<file path="config.mk">
export PLATFORM = ihp-sg13g2
export DESIGN_NAME = cpu_run_ctrl
export DESIGN_NICKNAME = d
export VERILOG_FILES = /design/src/rtl/cpu_run_ctrl.sv
export SDC_FILE = /design/constraint.sdc
export NUM_CORES = 1
export LEC_CHECK = 0
export ABC_AREA = 1
export BUFFER_PORTS_ARGS = -buffer_cell sg13g2_buf_1
export CAP_MARGIN = 20
export CORE_ASPECT_RATIO = 1.5
export CORE_UTILIZATION = 40
export DETAILED_ROUTE_END_ITERATION = 8
export GPL_TIMING_DRIVEN = 1
export HOLD_SLACK_MARGIN = 0.12
export PLACE_DENSITY_LB_ADDON = 0.12
export SYNTH_ARGS = -nofsm -noshare
export SYNTH_HDL_FRONTEND = slang
export SYNTH_SLANG_ARGS = --single-unit
</file>
<file path="constraint.sdc">
create_clock -name clk -period 3.4 [get_ports clk]
set_clock_uncertainty 0.1 [all_clocks]
set_input_delay 0.68 -clock clk [delete_from_list [all_inputs] [get_ports clk]]
set_output_delay 0.68 -clock clk [all_outputs]
set_load 0.02 [all_outputs]
</file>
<file path="src/rtl/cpu_run_ctrl.sv">
// -----------------------------------------------------------------------------
// cpu_run_ctrl
//
// Run/step/halt sequencer for the RISC-V pipeline. The pipeline runs on clk and
// advances one stage per cpu_ce pulse. There is no derived clock. The two board
// push buttons are synchronised and debounced here. Each press becomes a
// one-cycle pulse (run_p / step_p) that drives the sequencer FSM.
//
// Parameters
//   TICK_DIV      clk cycles between cpu_ce pulses while running (>= 2)
//   DEBOUNCE_CYC  cycles a synchronised button level must hold before it is
//                 accepted (>= 1)
//   CNT_W         width of ce_count
//
// Ports
//   clk        in   board clock
//   rst        in   asynchronous, active-high reset
//   btn_run    in   raw push button: start / pause / acknowledge halt
//   btn_step   in   raw push button: single step
//   halt_req   in   one-cycle stop request from the pipeline (clk domain)
//   cpu_ce     out  one-cycle pipeline clock enable
//   state_o    out  FSM state: 0 IDLE, 1 RUN, 2 STEP, 3 HALT
//   running    out  high while in RUN
//   halted     out  high while in HALT
//   led_tick   out  toggles on every cpu_ce (heartbeat LED)
//   ce_count   out  cpu_ce pulses issued since reset (wraps silently)
//
// FSM states
//   state | meaning
//   IDLE  | paused. Waits for a run or step press.
//   RUN   | free running. Issues cpu_ce every TICK_DIV cycles.
//   STEP  | issues exactly one cpu_ce, then returns to IDLE
//   HALT  | pipeline requested stop. Only a run press leaves this state.
// -----------------------------------------------------------------------------
module cpu_run_ctrl #(
    parameter int TICK_DIV     = 50_000_000,
    parameter int DEBOUNCE_CYC = 1_000_000,
    parameter int CNT_W        = 32
) (
    input  logic             clk,
    input  logic             rst,
    input  logic             btn_run,
    input  logic             btn_step,
    input  logic             halt_req,
    output logic             cpu_ce,
    output logic [1:0]       state_o,
    output logic             running,
    output logic             halted,
    output logic             led_tick,
    output logic [CNT_W-1:0] ce_count
);

    localparam int TICK_W = $clog2(TICK_DIV);
    localparam int DB_W   = $clog2(DEBOUNCE_CYC + 1);

    localparam logic [TICK_W-1:0] TICK_LAST = TICK_W'(TICK_DIV - 1);
    localparam logic [DB_W-1:0]   DB_LAST   = DB_W'(DEBOUNCE_CYC - 1);

    typedef enum logic [1:0] {
        IDLE = 2'd0,
        RUN  = 2'd1,
        STEP = 2'd2,
        HALT = 2'd3
    } state_t;

    state_t state;
    state_t state_next;

    // ------------------------------------------------------------------
    // Button conditioning. Index 0 is the run button, index 1 is step.
    // ------------------------------------------------------------------
    logic [1:0]      btn_raw;
    logic [1:0]      sync1;
    logic [1:0]      sync2;
    logic [1:0]      db_level;
    logic [1:0]      db_prev;
    logic [1:0]      btn_pulse;
    logic [DB_W-1:0] db_cnt [2];

    logic run_p;
    logic step_p;

    assign btn_raw = {btn_step, btn_run};
    assign run_p   = btn_pulse[0];
    assign step_p  = btn_pulse[1];

    always_ff @(posedge clk or posedge rst) begin
        if (rst) begin
            sync1     <= '0;
            sync2     <= '0;
            db_level  <= '0;
            db_prev   <= '0;
            btn_pulse <= '0;
            for (int i = 0; i < 2; i++) begin
                db_cnt[i] <= '0;
            end
        end else begin
            sync1     <= btn_raw;
            sync2     <= sync1;
            db_prev   <= db_level;
            // Only a rising debounced level makes a pulse. A release does not.
            btn_pulse <= db_level & ~db_prev;
            for (int i = 0; i < 2; i++) begin
                // Any cycle where the synced level agrees with the accepted
                // level restarts the count. A bounce therefore costs the
                // full DEBOUNCE_CYC again.
                if (sync2[i] == db_level[i]) begin
                    db_cnt[i] <= '0;
                end else if (db_cnt[i] == DB_LAST) begin
                    db_level[i] <= sync2[i];
                    db_cnt[i]   <= '0;
                end else begin
                    db_cnt[i] <= db_cnt[i] + 1'b1;
                end
            end
        end
    end

    // ------------------------------------------------------------------
    // RUN tick divider. It only advances while staying in RUN and is held at
    // zero everywhere else. After entry to RUN, the first cpu_ce therefore
    // comes exactly TICK_DIV cycles later.
    // ------------------------------------------------------------------
    logic [TICK_W-1:0] tick_cnt;
    logic              tick;

    always_comb begin
        tick = (tick_cnt == TICK_LAST);
    end

    always_ff @(posedge clk or posedge rst) begin
        if (rst) begin
            tick_cnt <= '0;
        end else if (state == RUN && state_next == RUN) begin
            tick_cnt <= tick ? '0 : tick_cnt + 1'b1;
        end else begin
            tick_cnt <= '0;
        end
    end

    // ------------------------------------------------------------------
    // FSM: state register
    // ------------------------------------------------------------------
    always_ff @(posedge clk or posedge rst) begin
        if (rst) begin
            state <= IDLE;
        end else begin
            state <= state_next;
        end
    end

    // ------------------------------------------------------------------
    // FSM: next-state logic. Within each state, earlier branches win.
    // ------------------------------------------------------------------
    always_comb begin
        state_next = state;
        case (state)
            IDLE: begin
                if (run_p) begin
                    state_next = RUN;
                end else if (step_p) begin
                    state_next = STEP;
                end
            end
            RUN: begin
                if (halt_req) begin
                    state_next = HALT;
                end else if (run_p) begin
                    state_next = IDLE;
                end
            end
            STEP: begin
                if (halt_req) begin
                    state_next = HALT;
                end else begin
                    state_next = IDLE;
                end
            end
            HALT: begin
                if (run_p) begin
                    state_next = IDLE;
                end
            end
            default: state_next = IDLE;
        endcase
    end

    // ------------------------------------------------------------------
    // FSM: output decode. This computes what cpu_ce will be next cycle.
    // A halt request always suppresses the enable. A pause press in RUN
    // also suppresses it, even when the press lands on a tick.
    // ------------------------------------------------------------------
    logic ce_next;

    always_comb begin
        ce_next = 1'b0;
        case (state)
            RUN:     ce_next = tick && !halt_req && !run_p;
            STEP:    ce_next = !halt_req;
            default: ce_next = 1'b0;
        endcase
    end

    // ------------------------------------------------------------------
    // Output registers
    // ------------------------------------------------------------------
    always_ff @(posedge clk or posedge rst) begin
        if (rst) begin
            cpu_ce   <= 1'b0;
            running  <= 1'b0;
            halted   <= 1'b0;
            led_tick <= 1'b0;
            ce_count <= '0;
        end else begin
            cpu_ce  <= ce_next;
            running <= (state_next == RUN);
            halted  <= (state_next == HALT);
            if (ce_next) begin
                led_tick <= ~led_tick;
                ce_count <= ce_count + 1'b1;
            end
        end
    end

    assign state_o = state;

endmodule

</file>
## After elaboration in Yosys (flattened, before gate mapping)

Cells that the tools add are included.

| word-level totals | value |
|---|---|
| flip-flop bits (word level) | 114 |
| bits of input ports | 5 |
| output and inout port bits | 38 |
| word-level logic and storage cells | 55 |

| operators by class | value |
|---|---|
| muxes and demuxes | 13 |
| eq/ne operators | 10 |
| bitwise operators | 5 |
| add/sub/neg operators | 4 |
| reduce and logical (&&, ||, !) cells | 8 |

Operators by type and width:

| cell | number |
|---|---|
| 20-bit two-way mux | 4 |
| 26-bit two-way mux | 2 |
| 20-bit by 1-bit adder with 20-bit output (second input constant) | 2 |
| 20-bit == test (second input constant) | 2 |
| 32-bit by 1-bit adder with 32-bit output (second input constant) | 1 |
| 26-bit by 1-bit adder with 26-bit output (second input constant) | 1 |
| 26-bit == test (second input constant) | 1 |
| 2-bit two-way mux | 5 |
| 2-bit one-hot mux with 4 select lines | 1 |
| 2-bit == test (second input constant) | 3 |
| 2-bit by 1-bit == test with 1-bit output (second input constant) | 2 |
| 2-bit AND reduction | 2 |
| 1-bit logical AND | 3 |
| 1-bit inverter | 3 |
| 2-bit AND | 1 |
| 1-bit == test | 2 |
| 1-bit logical NOT | 2 |
| 2-bit logical NOT | 1 |
| 2-bit inverter | 1 |
| 1-bit one-hot mux with 2 select lines | 1 |

## Logic depth before layout (Yosys ltp)

Gate-level depths: netlist of the first run.

| depth | value |
|---|---|
| depth in word-level cells | 6 |
| gate-level depth with buffers | 19 |
| mapped depth without buffers | 19 |

## Least setup slack after synthesis of the first run

OpenSTA, ideal clock, no wires.

| timing | value |
|---|---|
| path kind | flip-flop to flip-flop |
| start | register db_cnt[0] in the netlist's numbering |
| end | register db_cnt[19] in the netlist's numbering |
| period minus slack after synthesis | 1.808 ns |
| path buffers | 0 |
| path slack | 1.592 ns |
| setup time | 0.121 ns |
| data required time | 3.179 ns |
| arrival time | 1.586 ns |
| stages on the path, launching flop included | 20 |
| cells stage by stage | dfrbpq_1 nand3_1 nor2b_2 nand2_1 nor2b_2 nand2_2 nor2b_2 nand2_1 nor2_2 nand2_1 nor2b_2 nand2_2 nor2_2 nand2_1 nor2_2 nand2_1 nor2b_2 nand2_1 xnor2_1 nor2_1 |

| on the way | value |
|---|---|
| longest elaborated chain between the ends | 3 |
| elaborated cells between the ends (all ways) | 4 |
| classes of those cells | 1 x add/sub; 1 x eq/ne; 2 x mux |

Ends and longest elaborated chain:

| what | RTL line | text |
|---|---|---|
| from (decl) | 78 | `logic [DB_W-1:0] db_cnt [2];` |
| from (signal, indexed assignment) | 113 | `db_cnt[i] <= db_cnt[i] + 1'b1;` |
| 20-bit by 1-bit adder with 20-bit output / 20-bit == test (equally long branches) | 113, 109 |  |
| 20-bit two-way mux (*) | 109 | `end else if (db_cnt[i] == DB_LAST) begin` |
| 20-bit two-way mux (*) | 107 | `if (sync2[i] == db_level[i]) begin` |

Every way passes the cells marked *; elsewhere a longest branch is shown, timed or not.
A chain may end at the register's enable or synchronous reset.

## Final worst setup path of the first run

| timing | value |
|---|---|
| start | register tick_cnt[0] |
| end | register ce_count[27] |

| on the way | value |
|---|---|
| longest elaborated chain between the ends | 4 |

Ends and longest elaborated chain:

| what | RTL line | text |
|---|---|---|
| from (decl) | 124 | `logic [TICK_W-1:0] tick_cnt;` |
| from (signal assigned) | 135 | `tick_cnt <= tick ? '0 : tick_cnt + 1'b1;` |
| 26-bit == test | 128 | `tick = (tick_cnt == TICK_LAST);` |
| 1-bit logical AND (2 in series) | 198 | `RUN: ce_next = tick && !halt_req && !run_p;` |
| 1-bit one-hot mux with 2 select lines | 197 | `case (state)` |
| net ce_next | 193 | `logic ce_next;` |
| to (signal assigned) | 220 | `ce_count <= ce_count + 1'b1;` |
| to (decl) | 50 | `output logic [CNT_W-1:0] ce_count` |

The timed path passes the listed nets, and every way through them passes these cells.

==> impl.org, run 1 <==
** Detailed routing
- DRC violation count after routing :: 0
- Routed Metal3 length :: 5860 um
- 1st-iter DRT viols :: 158
- DR WL/cell :: 21.1 um
- In the final routing, the length of wire on Metal2 measures 7630 um.
- The first detailed-routing pass ran for 4 iterations.
- Once detail routing completed, the nets flagged for antenna violations numbered 0.
- Via count of the routed design :: 3640
- Wires add up to 13600 um.
- Dividing the detail-routed via count by the number of cells gives 5.63.
- Summed over all nets, wire length on Metal4 after detailed routing comes to 142 um.

** Clock tree
- After clock tree synthesis, the repair step resized 0 gates.
- No sink is reached through more buffers than the 3 on the longest clock path.
- Clock-pin slew was measured on the worst setup and hold paths at 0.02 ns.
- The cell sitting at the root of the clock tree is a sg13g2_buf_8.
- Later-pin clock latency in the skew report :: 0.36 ns
- Clock tree synthesis inserted a total of 49 buffers.
- Number of clock sinks seen by CTS :: 114
- TritonCTS clock tree :: built
- Number of levels in the clock H-tree :: 5

** Global route
- Global router's overall resource usage :: 5.51%
- The first global-routing pass estimated 22100 um of wire.
- After global routing the overflow that remains totals 0.
- Entering global routing, the biggest net connects 17 pins.
- Initial antenna violation count :: 0
- Number of global-route vias before repair :: 3752

** Worst setup path
- Worst EP arrival :: 2.30 ns
- The worst setup path is launched from a flop.
- The worst setup path is of the flop to flop kind.
- STA classifies the critical path endpoint as a flop.
- The kind of cell with the highest combined delay along the critical path is simple AND/OR/NAND/NOR gates.
- Data on the critical path is required at its endpoint by 3.54 ns.
- For this run, the slowest stage of the critical path takes 0.20 ns.
- Counting cells, the worst reg-to-reg path comes to 15.
- The signal on the critical path passes through nand2_2 > nor3_2 > nand4_1 > inv_1 > nand2_1 > o21ai_1 > nand2_2 > buf_1 > inv_2 > nand2_1 > nor2b_1 > nand3_1 > nor3_1 > nor2_1 > nor2_1.
- The slowest stage of the critical path belongs to the cell sg13g2_nand4_1.
- Critical path fanouts, max :: 8
- Worst path depth :: 15
- Together, buffers and inverters on the worst path number 3.

** Floorplan
- Overall die height :: 220 um
- The floorplan step defined a core boundary enclosing 0.0223 sq mm.
- Die extent in x :: 158 um
- Total Die Area :: 0.0348 sq mm
- Number of cell rows :: 48
- During tapcell insertion the tool placed 0 well taps.
- During I/O placement, the number of pins put on the boundary was 43.
- The initial utilization of the core area, before any placement, comes to 40.8%.

** Layout
- Number of fill cells :: 1240
- Fraction of layout cells with a size suffix above 1 :: 11.5%
- Cells fill 50.1% of the core in the end.
- After the flow finishes, the layout carries non-filler instances totaling 646.
- The area growth from synthesis to layout is 22.8%.
- The finished cells cover 0.0112 sq mm.
- At the end of the flow, the number of nets in the layout was 639.
- Number of diodes :: 0

** Placement
- HPWL after detailed placement :: 9910 um
- Cell count after placement :: 579
- PortBufs :: 42
- Routability-driven placement finished with a final weighted congestion of 0.466.
- Placed Instance Area :: 0.00953 sq mm

** Synthesis
- For this run, the number of Yosys warnings is 1.
- For this run, the register share of the synthesized area comes to 61.4%.
- Summed over all instances, the cell type with the most area after synthesis is sg13g2_dfrbpq_1.
- Synth cell count leaders :: sg13g2_dfrbpq_1, sg13g2_nor2_1, sg13g2_inv_1
- The share of synthesized area in the top cell type comes to 61.4%.
- Post-Synthesis Mean Instance Area :: 17.5 sq um
- Yosys attributes the largest share of cell area to sg13g2_dfrbpq_1, sg13g2_nor2_1, sg13g2_nor3_1, sg13g2_inv_1, sg13g2_nand2_1.
- Cell count after synthesis :: 520
- Among all cell types in the netlist, the one instantiated most often is sg13g2_dfrbpq_1.
- Netlist area before placement :: 0.00910 sq mm
- Net count after synthesis :: 525
- Synthesis instantiated 25 different standard cells from the library.
- Most frequently used flop master after synthesis :: sg13g2_dfrbpq_1
- Synth Register Bits :: 114

** Outcome
- Outcome :: finished, violations left
- The final reports fail on fanout limit.

** STA
- The worst path in the final design needs a cycle of 2.16 ns, including I/O delays and setup.
- The hold violation total from the final report is 0.
- Slew HR :: 88.0%
- Actual transition at the worst max-transition pin :: 0.301 ns
- Setup repair after global routing missed its margin :: no
- After layout, the worst path uses 63.5% of the clock period.
- The number of max-fanout violations in the final report is 1.
- Timing would allow up to 463 MHz.
- Setup violations remaining at the end of the flow were counted as 0.
- In the final timing run, aggregate negative setup slack is 0 ns.
- The count of final max-slew check failures came to 0.

** Pwr
- Leakage :: 767 nW
- The completed layout was analyzed and its total power is 3.78 mW.
- Across the VDD grid, the largest voltage drop is 3730 uV.
- Dividing total power by cell area gives a power density of 338 mW/mm^2.

** Flow run
- Maximum Capacitance Violations :: 0

** Min path
- Kind of path behind the tightest hold check :: flop to flop
- Number of cells traversed by the worst hold path :: 0
-- cell families after synthesis --
| kind of cell | after synthesis | synth area share, % |
|---|---|---|
| compound gates | 11 | 1.10 |
| mux | 2 | 0.399 |
| simple gates | 287 | 27.4 |
| buf+inv | 73 | 4.49 |
| xor+xnor | 33 | 5.26 |
| flops | 114 | 61.4 |
-- cells in the final DEF, fill, tap and decap left out --
cell type,count
sg13g2_nand2_1,49
sg13g2_nor4_1,6
sg13g2_inv_2,1
sg13g2_buf_16,16
sg13g2_nor4_2,2
sg13g2_nor3_1,65
sg13g2_buf_1,64
sg13g2_and2_1,4
sg13g2_nor2_2,4
sg13g2_nand4_1,11
sg13g2_dlygate4sd3_1,4
sg13g2_nand3_1,12
sg13g2_o21ai_1,6
sg13g2_nor2b_1,11
sg13g2_nor2b_2,6
sg13g2_nor2_1,97
sg13g2_nand2_2,8
sg13g2_nand2b_1,1
sg13g2_xnor2_1,24
sg13g2_dfrbpq_1,114
sg13g2_a21oi_1,5
sg13g2_mux2_1,2
sg13g2_nand3b_1,2
sg13g2_nor3_2,4
sg13g2_buf_8,33
sg13g2_and3_1,5
sg13g2_inv_1,81
sg13g2_xor2_1,9
-- metrics by stage --
step | hold WS, ns | worst slack, ns
4_1_cts | 0.143 | 1.22
3_3_place_gp | 0.0891 | 1.29
6_report | 0.138 | 1.24
5_1_grt | 0.151 | 0.978
2_1_floorplan | 0.0836 | 0.457
3_5_place_dp | 0.0842 | 1.23
-- sequential cells by signal (all words and copies together), names as in the netlist --
name and flops:
cpu_ce 1, sync1 2, running 1, ce_count 32, db_prev 2, halted 1
tick_cnt 26, btn_pulse 2, state_o 2, db_cnt 40, led_tick 1, sync2 2
db_level 2
-- power by group --
group,internal [mW],switching [mW]
combinational,0.00772,0.0251
sequential,1.81,0.00244
clock,1.40,0.532
total,3.22,0.559
-- area by class of cell --
class / instances / area (sq um) / share of cell area (%)
Timing Repair Buffer: 68 / 530 / 4.74
Inverter: 68 / 372 / 3.33
Multi-Input combinational cell: 333 / 3110 / 27.8
Sequential cell: 114 / 5580 / 50.0
Clock buffer: 49 / 1500 / 13.5
Clock inverter: 14 / 76.2 / 0.682
-- per-layer routing --
metal | up-vias | global-route usage [%] | part of all wire [%]
Metal1 | 2015 | - | -
Metal2 | 1601 | 13.8 | 56
Metal3 | 24 | 8.62 | 43
Metal4 | 0 | 0.0127 | 1.0
Metal5 | - | 0 | 0
-- repair_timing --
| item | in CTS | in global routing |
|---|---|---|
| endpoints found under the hold margin | 4 | 0 |
| setup buffers | 0 | 0 |
| hold buffers | 4 | 0 |
-- worst paths after layout --
check,slack (ns),to,from
hold reg to reg,0.14,db_prev[0]$_DFF_PP0_,db_level[0]$_DFFE_PP0P_
hold / removal,0.14,db_prev[0]$_DFF_PP0_,db_level[0]$_DFFE_PP0P_
min in group asynchronous,0.60,sync1[0]$_DFF_PP0_,rst
setup reg to reg,1.24,ce_count[27]$_DFFE_PP0P_,tick_cnt[0]$_DFF_PP0_
setup / recovery,1.24,ce_count[27]$_DFFE_PP0P_,tick_cnt[0]$_DFF_PP0_
max in group asynchronous,1.81,ce_count[10]$_DFFE_PP0P_,rst
Note: power is estimated with default switching activity, not from simulation.
==> inputs of run 2 (changes only) <==
- ABC_AREA: 1 -> 0
- clock period: 3.4 -> 1.75 ns (I/O delays scaled with it)
==> impl.org, run 2 <==
** Layout
- Most frequent cells in the layout :: sg13g2_dfrbpq_1, sg13g2_nor2_1, sg13g2_buf_1, sg13g2_xnor2_1, sg13g2_xor2_1
- Of the cells placed in the final design, the portion with a size suffix greater than 1 is 10.8%.
- Number of diodes :: 0
- Registers take 0.00558 sq mm.
- The multi-input combinational cells in the finished layout cover a total of 0.00388 sq mm.
- From synthesis to final layout, the design area changed by 20.8%.
- At the end of the flow, the number of nets in the layout was 634.
- Area of all placed cells without fillers :: 0.0119 sq mm
- Leaving out fill and tap cells, the most frequent cell in the layout is sg13g2_dfrbpq_1.
- Register name with the most flops :: db_cnt
- The register with the most flip-flops in the layout has 40 of them.
- Number of fill cells :: 1371
- After the flow finishes, the layout carries non-filler instances totaling 641.
- Largest regs :: db_cnt (40), ce_count (32), tick_cnt (26)
- Once layout is complete, the utilization of the core stands at 49.3%.

** Worst setup path
- CP max-delay cell :: sg13g2_dfrbpq_1
- The worst setup path is launched from a flop.
- Launching point of the worst reg2reg path :: tick_cnt[22]$_DFF_PP0_
- The signal on the critical path passes through nand4_1 > nor4_2 > nand4_1 > buf_1 > and2_1 > buf_4 > nor4_2 > xor2_1.
- Worst setup EP type :: flop
- On the worst path, the slowest cell contributes a delay of 0.20 ns.
- Total buffers and inverters traversed by the critical path :: 2
- In this design, the largest share of critical-path delay is due to simple AND/OR/NAND/NOR gates.
- Worst flop-to-flop path endpoint :: ce_count[6]$_DFFE_PP0P_
- Data on the critical path arrives at its endpoint at 1.69 ns.
- In this run the worst path has a maximum fanout of 7.
- Critical Path RT :: 1.89 ns
- Depth of the most critical reg-to-reg path :: 8
- For flop-to-flop paths, the worst setup slack is 0.20 ns.
- The worst setup path is of the flop to flop kind.

** Placement
- Placed Instance Area :: 0.0102 sq mm
- Once detailed placement completed, the half-perimeter wirelength came to 11000 um.
- RePlAce Congestion :: 0.477
- Cell count after placement :: 570
- PortBufs :: 42

** Detailed routing
- After the first detailed-routing iteration, the DRC count stood at 162.
- The detail route stage leaves a number of antenna-violating nets equal to 0.
- DR WL/cell :: 23.9 um
- In the routed layout, each cell is associated on average with a via count of 5.89.
- After detailed routing, the total wire length is 15300 um.
- Across all layers, the routed design uses 3775 vias.
- DRC violation count after routing :: 0
- First-pass DRT Iterations :: 4

** Clock tree
- Clock latency on the worst-skew pair, taken at its later pin, is 0.36 ns.
- CTS max path bufs :: 3
- TritonCTS clock tree :: built
- CTS placed an instance of sg13g2_buf_8 at the clock tree root.
- Number of clock sinks seen by CTS :: 114
- Clock slew at the register clock pins of the worst setup and hold paths :: 0.02 ns
- Cts bufs inserted :: 49
- The H-tree was split into 5 levels.

** Synthesis
- The top cell type by area accounts for 56.9% of the synthesized area.
- Total of warnings raised by yosys :: 1
- Most frequently used flop master after synthesis :: sg13g2_dfrbpq_1
- Sequential elements use 56.9% of the synthesized area.
- Sorting the synthesized cells by area gives the leading types as sg13g2_dfrbpq_1, sg13g2_xnor2_1, sg13g2_xor2_1, sg13g2_nor2_1, sg13g2_nand4_1.
- Most common cell in the netlist :: sg13g2_dfrbpq_1
- After technology mapping, the gate count stands at 516.
- The number of nets in the synthesized netlist is 521.
- The synthesized design spends more area on one cell type than any other, namely sg13g2_dfrbpq_1.
- Area fraction in compound gates after synthesis :: 0.979%
- The average instance in the mapped netlist occupies 19.0 sq um.
- Synthesized-area fraction occupied by xor and xnor cells :: 14.3%
- After Yosys synthesis, and, or, nand and nor cells account for 23.7% of the synthesized area.
- The cell area that synthesis handed to floorplanning was 0.00982 sq mm.
- By count the netlist is led by sg13g2_dfrbpq_1, sg13g2_nor2_1, sg13g2_xnor2_1.
- Main combinational cell family by area after synthesis :: simple AND/OR/NAND/NOR gates
- Number of distinct library cells after synthesis :: 31
- Portion of netlist area occupied by mux cells :: 0.370%
- Synthesis inferred 114 register bits.

** STA
- The hold violation total from the final report was 0.
- Final critical-path required period :: 1.55 ns
- The number of max-fanout violations in the final report came to 1.
- Setup repair after global routing missed its margin :: no
- Setup violations remaining at the end of the flow were counted as 0.
- Max-slew violation count :: 0
- Derived from the worst setup path, the maximum achievable clock frequency is 645 MHz.
- Setup total negative slack on the finished layout was measured at 0 ns.
- The final critical path takes up 88.6% of the cycle.
- The worst pin sits at a relative slew slack of 86.3%.
- Actual transition at the worst max-transition pin :: 0.343 ns

** Floorplan
- The die covers 0.0370 sq mm.
- The core region is 0.0240 sq mm.
- The floorplan step set the die width to 163 um.
- In this run the vertical extent of the chip is 227 um.
- 43 I/O pins were placed.
- Starting density of the core :: 40.8%
- Number of cell rows :: 50
- Number of tap instances :: 0

** Min path
- For hold timing, the worst endpoint is db_prev[0]$_DFF_PP0_.
- Kind of path behind the tightest hold check :: flop to flop
- Start point of the worst hold path :: db_level[0]$_DFFE_PP0P_
- The worst hold path passes through 0 cells.

** Global route
- Global router's overall resource usage :: 5.94%
- First-pass GRT wire length :: 25500 um
- Total gr overflow :: 0
- Initial antenna violation count :: 0
- Number of global-route vias before repair :: 4006
- Pin count of the biggest net entering global routing :: 17

** Pwr
- In this run the static leakage power is 830 nW.
- For this design the ratio of total power to cell area is 629 mW/mm^2.
- Across the VDD grid, the largest voltage drop is 12800 uV.

** Outcome
- The run finished, with violations left.
- The checks that failed: fanout limit.

** Flow run
- Maximum Capacitance Violations :: 0
-- run 2: cell count changes in the layout (fill, tap and decap cells not counted), moves of 6 or more --
cell            change
sg13g2_nand3_1     +22
sg13g2_xor2_1      +35
sg13g2_and4_1      +16
sg13g2_nand2_1     -24
sg13g2_inv_1       -51
sg13g2_nor2b_1      -6
sg13g2_nor2b_2      -6
sg13g2_and2_1      +18
sg13g2_nand4_1     +23
sg13g2_nor3_1      -58
sg13g2_xnor2_1     +29
sg13g2_nand2_2      -7
sg13g2_nor2_1      -18
sg13g2_buf_1       +12
-- run 2: what timing repair did --
| item | 4_1_cts | 5_1_grt |
|---|---|---|
| endpoints found under the hold margin | 6 | 0 |
| setup buffers | 0 | 2 |
| hold buffers | 6 | 0 |
| resized for setup | 0 | 1 |
| setup endpoints to repair | 0 | 18 |
-- run 2: worst max-delay path by stage --
stage                     slack (ns)              startpoint  depth (start not counted)                       end
after floorplan                 0.09                     rst                          1    btn_pulse[0]$_DFF_PP0_
after global placement          0.17  tick_cnt[22]$_DFF_PP0_                          8   ce_count[6]$_DFFE_PP0P_
after detailed placement        0.13  tick_cnt[22]$_DFF_PP0_                          8   ce_count[6]$_DFFE_PP0P_
final                           0.20  tick_cnt[22]$_DFF_PP0_                          8   ce_count[6]$_DFFE_PP0P_
after CTS                       0.11  tick_cnt[22]$_DFF_PP0_                          8   ce_count[6]$_DFFE_PP0P_
after global routing            0.03  tick_cnt[21]$_DFF_PP0_                          8  ce_count[25]$_DFFE_PP0P_
-- run 2: power by group --
group          switching, mW  total [mW]  internal [mW]
clock                   1.04        3.77           2.73
combinational         0.0841       0.123         0.0384
sequential            0.0190        3.57           3.55
-- run 2: layer usage --
layer | vias up | track usage [%] | wire, um
Metal2 | 1686 | 15.6 | 8650
Metal5 | - | 0 | 0
Metal1 | 2063 | - | -
Metal3 | 26 | 8.88 | 6530
Metal4 | 0 | 0 | 127
-- run 2: kinds of logic after synthesis --
group	after synthesis
AOI/OAI and AO/OA	10
and+or+nand+nor	249
xor gates and xnor gates	97
muxes	2
DFF	114
buffers and inverters	44
-- run 2: worst reg2reg max path: stages, from the launching register on --
cell,delay (ns)
sg13g2_dfrbpq_1,0.20
sg13g2_nand4_1,0.20
sg13g2_nor4_2,0.19
sg13g2_nand4_1,0.11
sg13g2_buf_1,0.12
sg13g2_and2_1,0.11
sg13g2_buf_4,0.11
sg13g2_nor4_2,0.15
sg13g2_xor2_1,0.13
-- run 2: final cells by class --
type	count	share of cell area [%]
repair buffers	89	6.10
flip-flops and latches	114	47.1
clock inverters	14	0.642
clock buffers	49	12.7
inverters	17	0.795
multi-input cells	358	32.7
-- run 2: metrics by stage --
stage	power [mW]	setup WS, ns	hold slack (ns)
floorplan	3.67	0.0931	0.0836
global placement	3.71	0.174	0.0848
detailed placement	3.71	0.126	0.0842
CTS	7.51	0.111	0.138
global route	7.67	0.0261	0.142
finish	7.46	0.199	0.136
==> inputs of run 3 (changes only) <==
- CELL_PAD_IN_SITES_DETAIL_PLACEMENT: unset -> 0
- CELL_PAD_IN_SITES_GLOBAL_PLACEMENT: unset -> 1
- RECOVER_POWER: unset -> 100
==> impl.org, run 3 (same netlist as run 2, synthesis figures left out) <==
** Outcome
- Outcome :: finished, violations left
- Violations in the final reports :: fanout limit

** Pwr
- The share of total power dissipated in combinational logic is 1.6%.
- The analysis attributes to cell leakage a power of 834 nW.
- In this run switching power makes up 15.3% of total power.
- PD cells :: 630 mW/mm^2
- Maximum resistive drop on vdd :: 4350 uV
- Total Power :: 7.45 mW
- Part of the total power dissipated in sequential elements :: 47.8%
- Power share of the clock group :: 50.5%
- Reported net switching power :: 1.14 mW
- The internal portion of the total power is 6.31 mW.

** Global route
- The first global-routing pass estimated 25900 um of wire.
- Entering global routing, the biggest net connects 17 pins.
- Global router's overall resource usage :: 6.07%
- Total gr overflow :: 0
- Number of global-route vias before repair :: 4025
- Initial antenna violation count :: 0

** Layout
- Counting the fill cells in the layout gives 1368.
- The repair_antennas step left the layout with diodes totalling 0.
- Largest regs :: db_cnt (40), ce_count (32), tick_cnt (26)
- NumNets Final :: 634
- Registers take 0.00558 sq mm.
- Register name with the most flops :: db_cnt
- Leaving out fill and tap cells, the most frequent cell in the layout is sg13g2_dfrbpq_1.
- In the layout the commonest cells are sg13g2_dfrbpq_1, sg13g2_buf_1, sg13g2_nor2_1, sg13g2_xnor2_1, sg13g2_xor2_1.
- Area of the multi-input gates :: 0.00386 sq mm
- Relative area change from synthesis to final layout :: 20.4%
- Fraction of layout cells with a size suffix above 1 :: 9.52%
- The register with the most flip-flops in the layout has 40 of them.
- The finished cells cover 0.0118 sq mm.

** Floorplan
- The die is 163 um wide.
- From bottom edge to top edge, the die measures 227 um.
- Starting density of the core :: 40.8%
- Pin placement for this block handled 43 I/O pins.
- The design received a total of 0 well taps at floorplan.
- Total Die Area :: 0.0370 sq mm
- Row generation in the floorplan step produced 50 rows.
- The core region is 0.0240 sq mm.

** Worst setup path
- Among the stages of the critical path, the cell type that occurs most often is sg13g2_nand4_1.
- Worst Setup Start Kind :: flop
- STA puts the critical path data arrival time at 1.74 ns.
- Critical Path RT :: 1.89 ns
- Total buffers and inverters traversed by the critical path :: 2
- Traced cell by cell, the critical path runs through nand4_1 > nor4_2 > nand4_1 > buf_2 > nand2_2 > buf_1 > nand4_1 > xnor2_1.
- Of all nets on the critical path, the largest fanout is 8.
- CP max-delay cell :: sg13g2_dfrbpq_1
- Grouping stages by cell kind, the critical path spends the most delay in simple AND/OR/NAND/NOR gates.
- Delay contributed by the slowest stage of the critical path :: 0.22 ns
- Worst setup EP type :: flop
- Crit path kind :: flop to flop

** Placement
- Buffers placed on the I/O ports in this run total 42.
- RePlAce Congestion :: 0.480
- The wire-length estimate of the detail-placed layout is 11500 um.
- Placed Instance Area :: 0.0102 sq mm

** Detailed routing
- After detailed routing, the average wire length per cell comes to 24.5 um.
- After detailed routing, the number of remaining DRC violations is 0.
- Number of nets with antenna violations after detailed routing :: 0
- First-pass DRT Iterations :: 4
- The detailed router finished its first iteration with 127 violations.
- Wires add up to 15700 um.
- Vias per Instance :: 5.93
- Via count of the routed design :: 3800

** STA
- Final setup fails :: 0
- Final clock period utilization by the worst path :: 91.8%
- Slew HR :: 80.8%
- The count of final max-slew check failures is 0.
- Final critical-path required period :: 1.61 ns
- Actual transition at the worst max-transition pin :: 0.482 ns
- Fmax :: 623 MHz
- The hold violation total from the final report is 0.
- Number of max-fanout violations in the final report :: 1

** Clock tree
- After clock tree synthesis, the clock-pin slew on the worst setup and hold paths is 0.02 ns.
- The clock reaches the later pin of the worst-skew pair after 0.36 ns.
- Number of clock sinks seen by CTS :: 114
- Cts bufs inserted :: 49
- CTS max path bufs :: 3
- In this run the number of H-tree levels came out at 5.
- TritonCTS built the clock tree.
- Clock root buffer master :: sg13g2_buf_8

** Flow run
- Maximum Capacitance Violations :: 0

** Min path
- Kind of path behind the tightest hold check :: flop to flop
-- run 3: changes by cell type in the layout (fill, tap and decap cells not counted) --
cell | previous run | this run
sg13g2_buf_4 | 2 | 1
sg13g2_inv_2 | 1 | 0
sg13g2_nor4_2 | 6 | 4
sg13g2_buf_2 | 5 | 1
sg13g2_nor4_1 | 6 | 8
sg13g2_inv_1 | 30 | 31
sg13g2_buf_1 | 76 | 81
-- run 3: worst register-to-register path, stage delays in order (launching register included) --
cell	delay, ns
sg13g2_dfrbpq_1	0.22
sg13g2_nand4_1	0.20
sg13g2_nor4_2	0.17
sg13g2_nand4_1	0.13
sg13g2_buf_2	0.12
sg13g2_nand2_2	0.09
sg13g2_buf_1	0.18
sg13g2_nand4_1	0.15
sg13g2_xnor2_1	0.12
-- run 3: stage by stage --
stage	hold WS, ns	TNS (ns)	std cells	util [%]	setup slack (ns)
finish	0.134	0	641	49.2	0.144
global placement	0.0874	0	571	42.3	0.0982
global route	0.147	-0.0313	641	49.2	-0.0120
CTS	0.140	0	640	49.2	0.0337
floorplan	0.0836	0	516	-	0.0931
detailed placement	0.0875	0	571	42.3	0.0342
-- run 3: cell type report --
type / count / share of cell area [%]
timing repair buffer: 89 / 6.00
sequential: 114 / 47.2
clock buffer: 49 / 12.7
inverter: 17 / 0.783
clock inverter: 14 / 0.645
multi-input combinational: 358 / 32.6
-- run 3: power by group through the flow --
stage                     combinational [mW]  sequential, mW  clock, mW
after floorplan                       0.0707            3.60          0
after global placement                 0.120            3.59          0
after detailed placement               0.122            3.59          0
after CTS                              0.128            3.57       3.82
after global routing                   0.139            3.57       3.96
final                                  0.123            3.57       3.76
-- run 3: path summary, 6_finish.rpt --
kind,startpoint,endpoint,slack (ns),depth (start not counted)
max in group asynchronous,rst,ce_count[20]$_DFFE_PP0P_,0.80,4
setup reg to reg,tick_cnt[20]$_DFF_PP0_,ce_count[21]$_DFFE_PP0P_,0.14,8
hold reg to reg,db_level[0]$_DFFE_PP0P_,db_prev[0]$_DFF_PP0_,0.13,0
setup / recovery,tick_cnt[20]$_DFF_PP0_,ce_count[21]$_DFFE_PP0P_,0.14,8
min in group asynchronous,rst,btn_pulse[0]$_DFF_PP0_,0.40,3
hold / removal,db_level[0]$_DFFE_PP0P_,db_prev[0]$_DFF_PP0_,0.13,0
-- run 3: timing repair --
action	in CTS	in global routing
setup buffers	0	1
setup endpoints to repair	0	25
endpoints found under the hold margin	6	0
hold buffers	6	0
gates resized for setup	0	1
-- run 3: routing by layer --
metal,GRT usage (%),routed length [um]
Metal5,0,0
Metal4,0,77
Metal2,16.0,9250
Metal3,9.00,6360
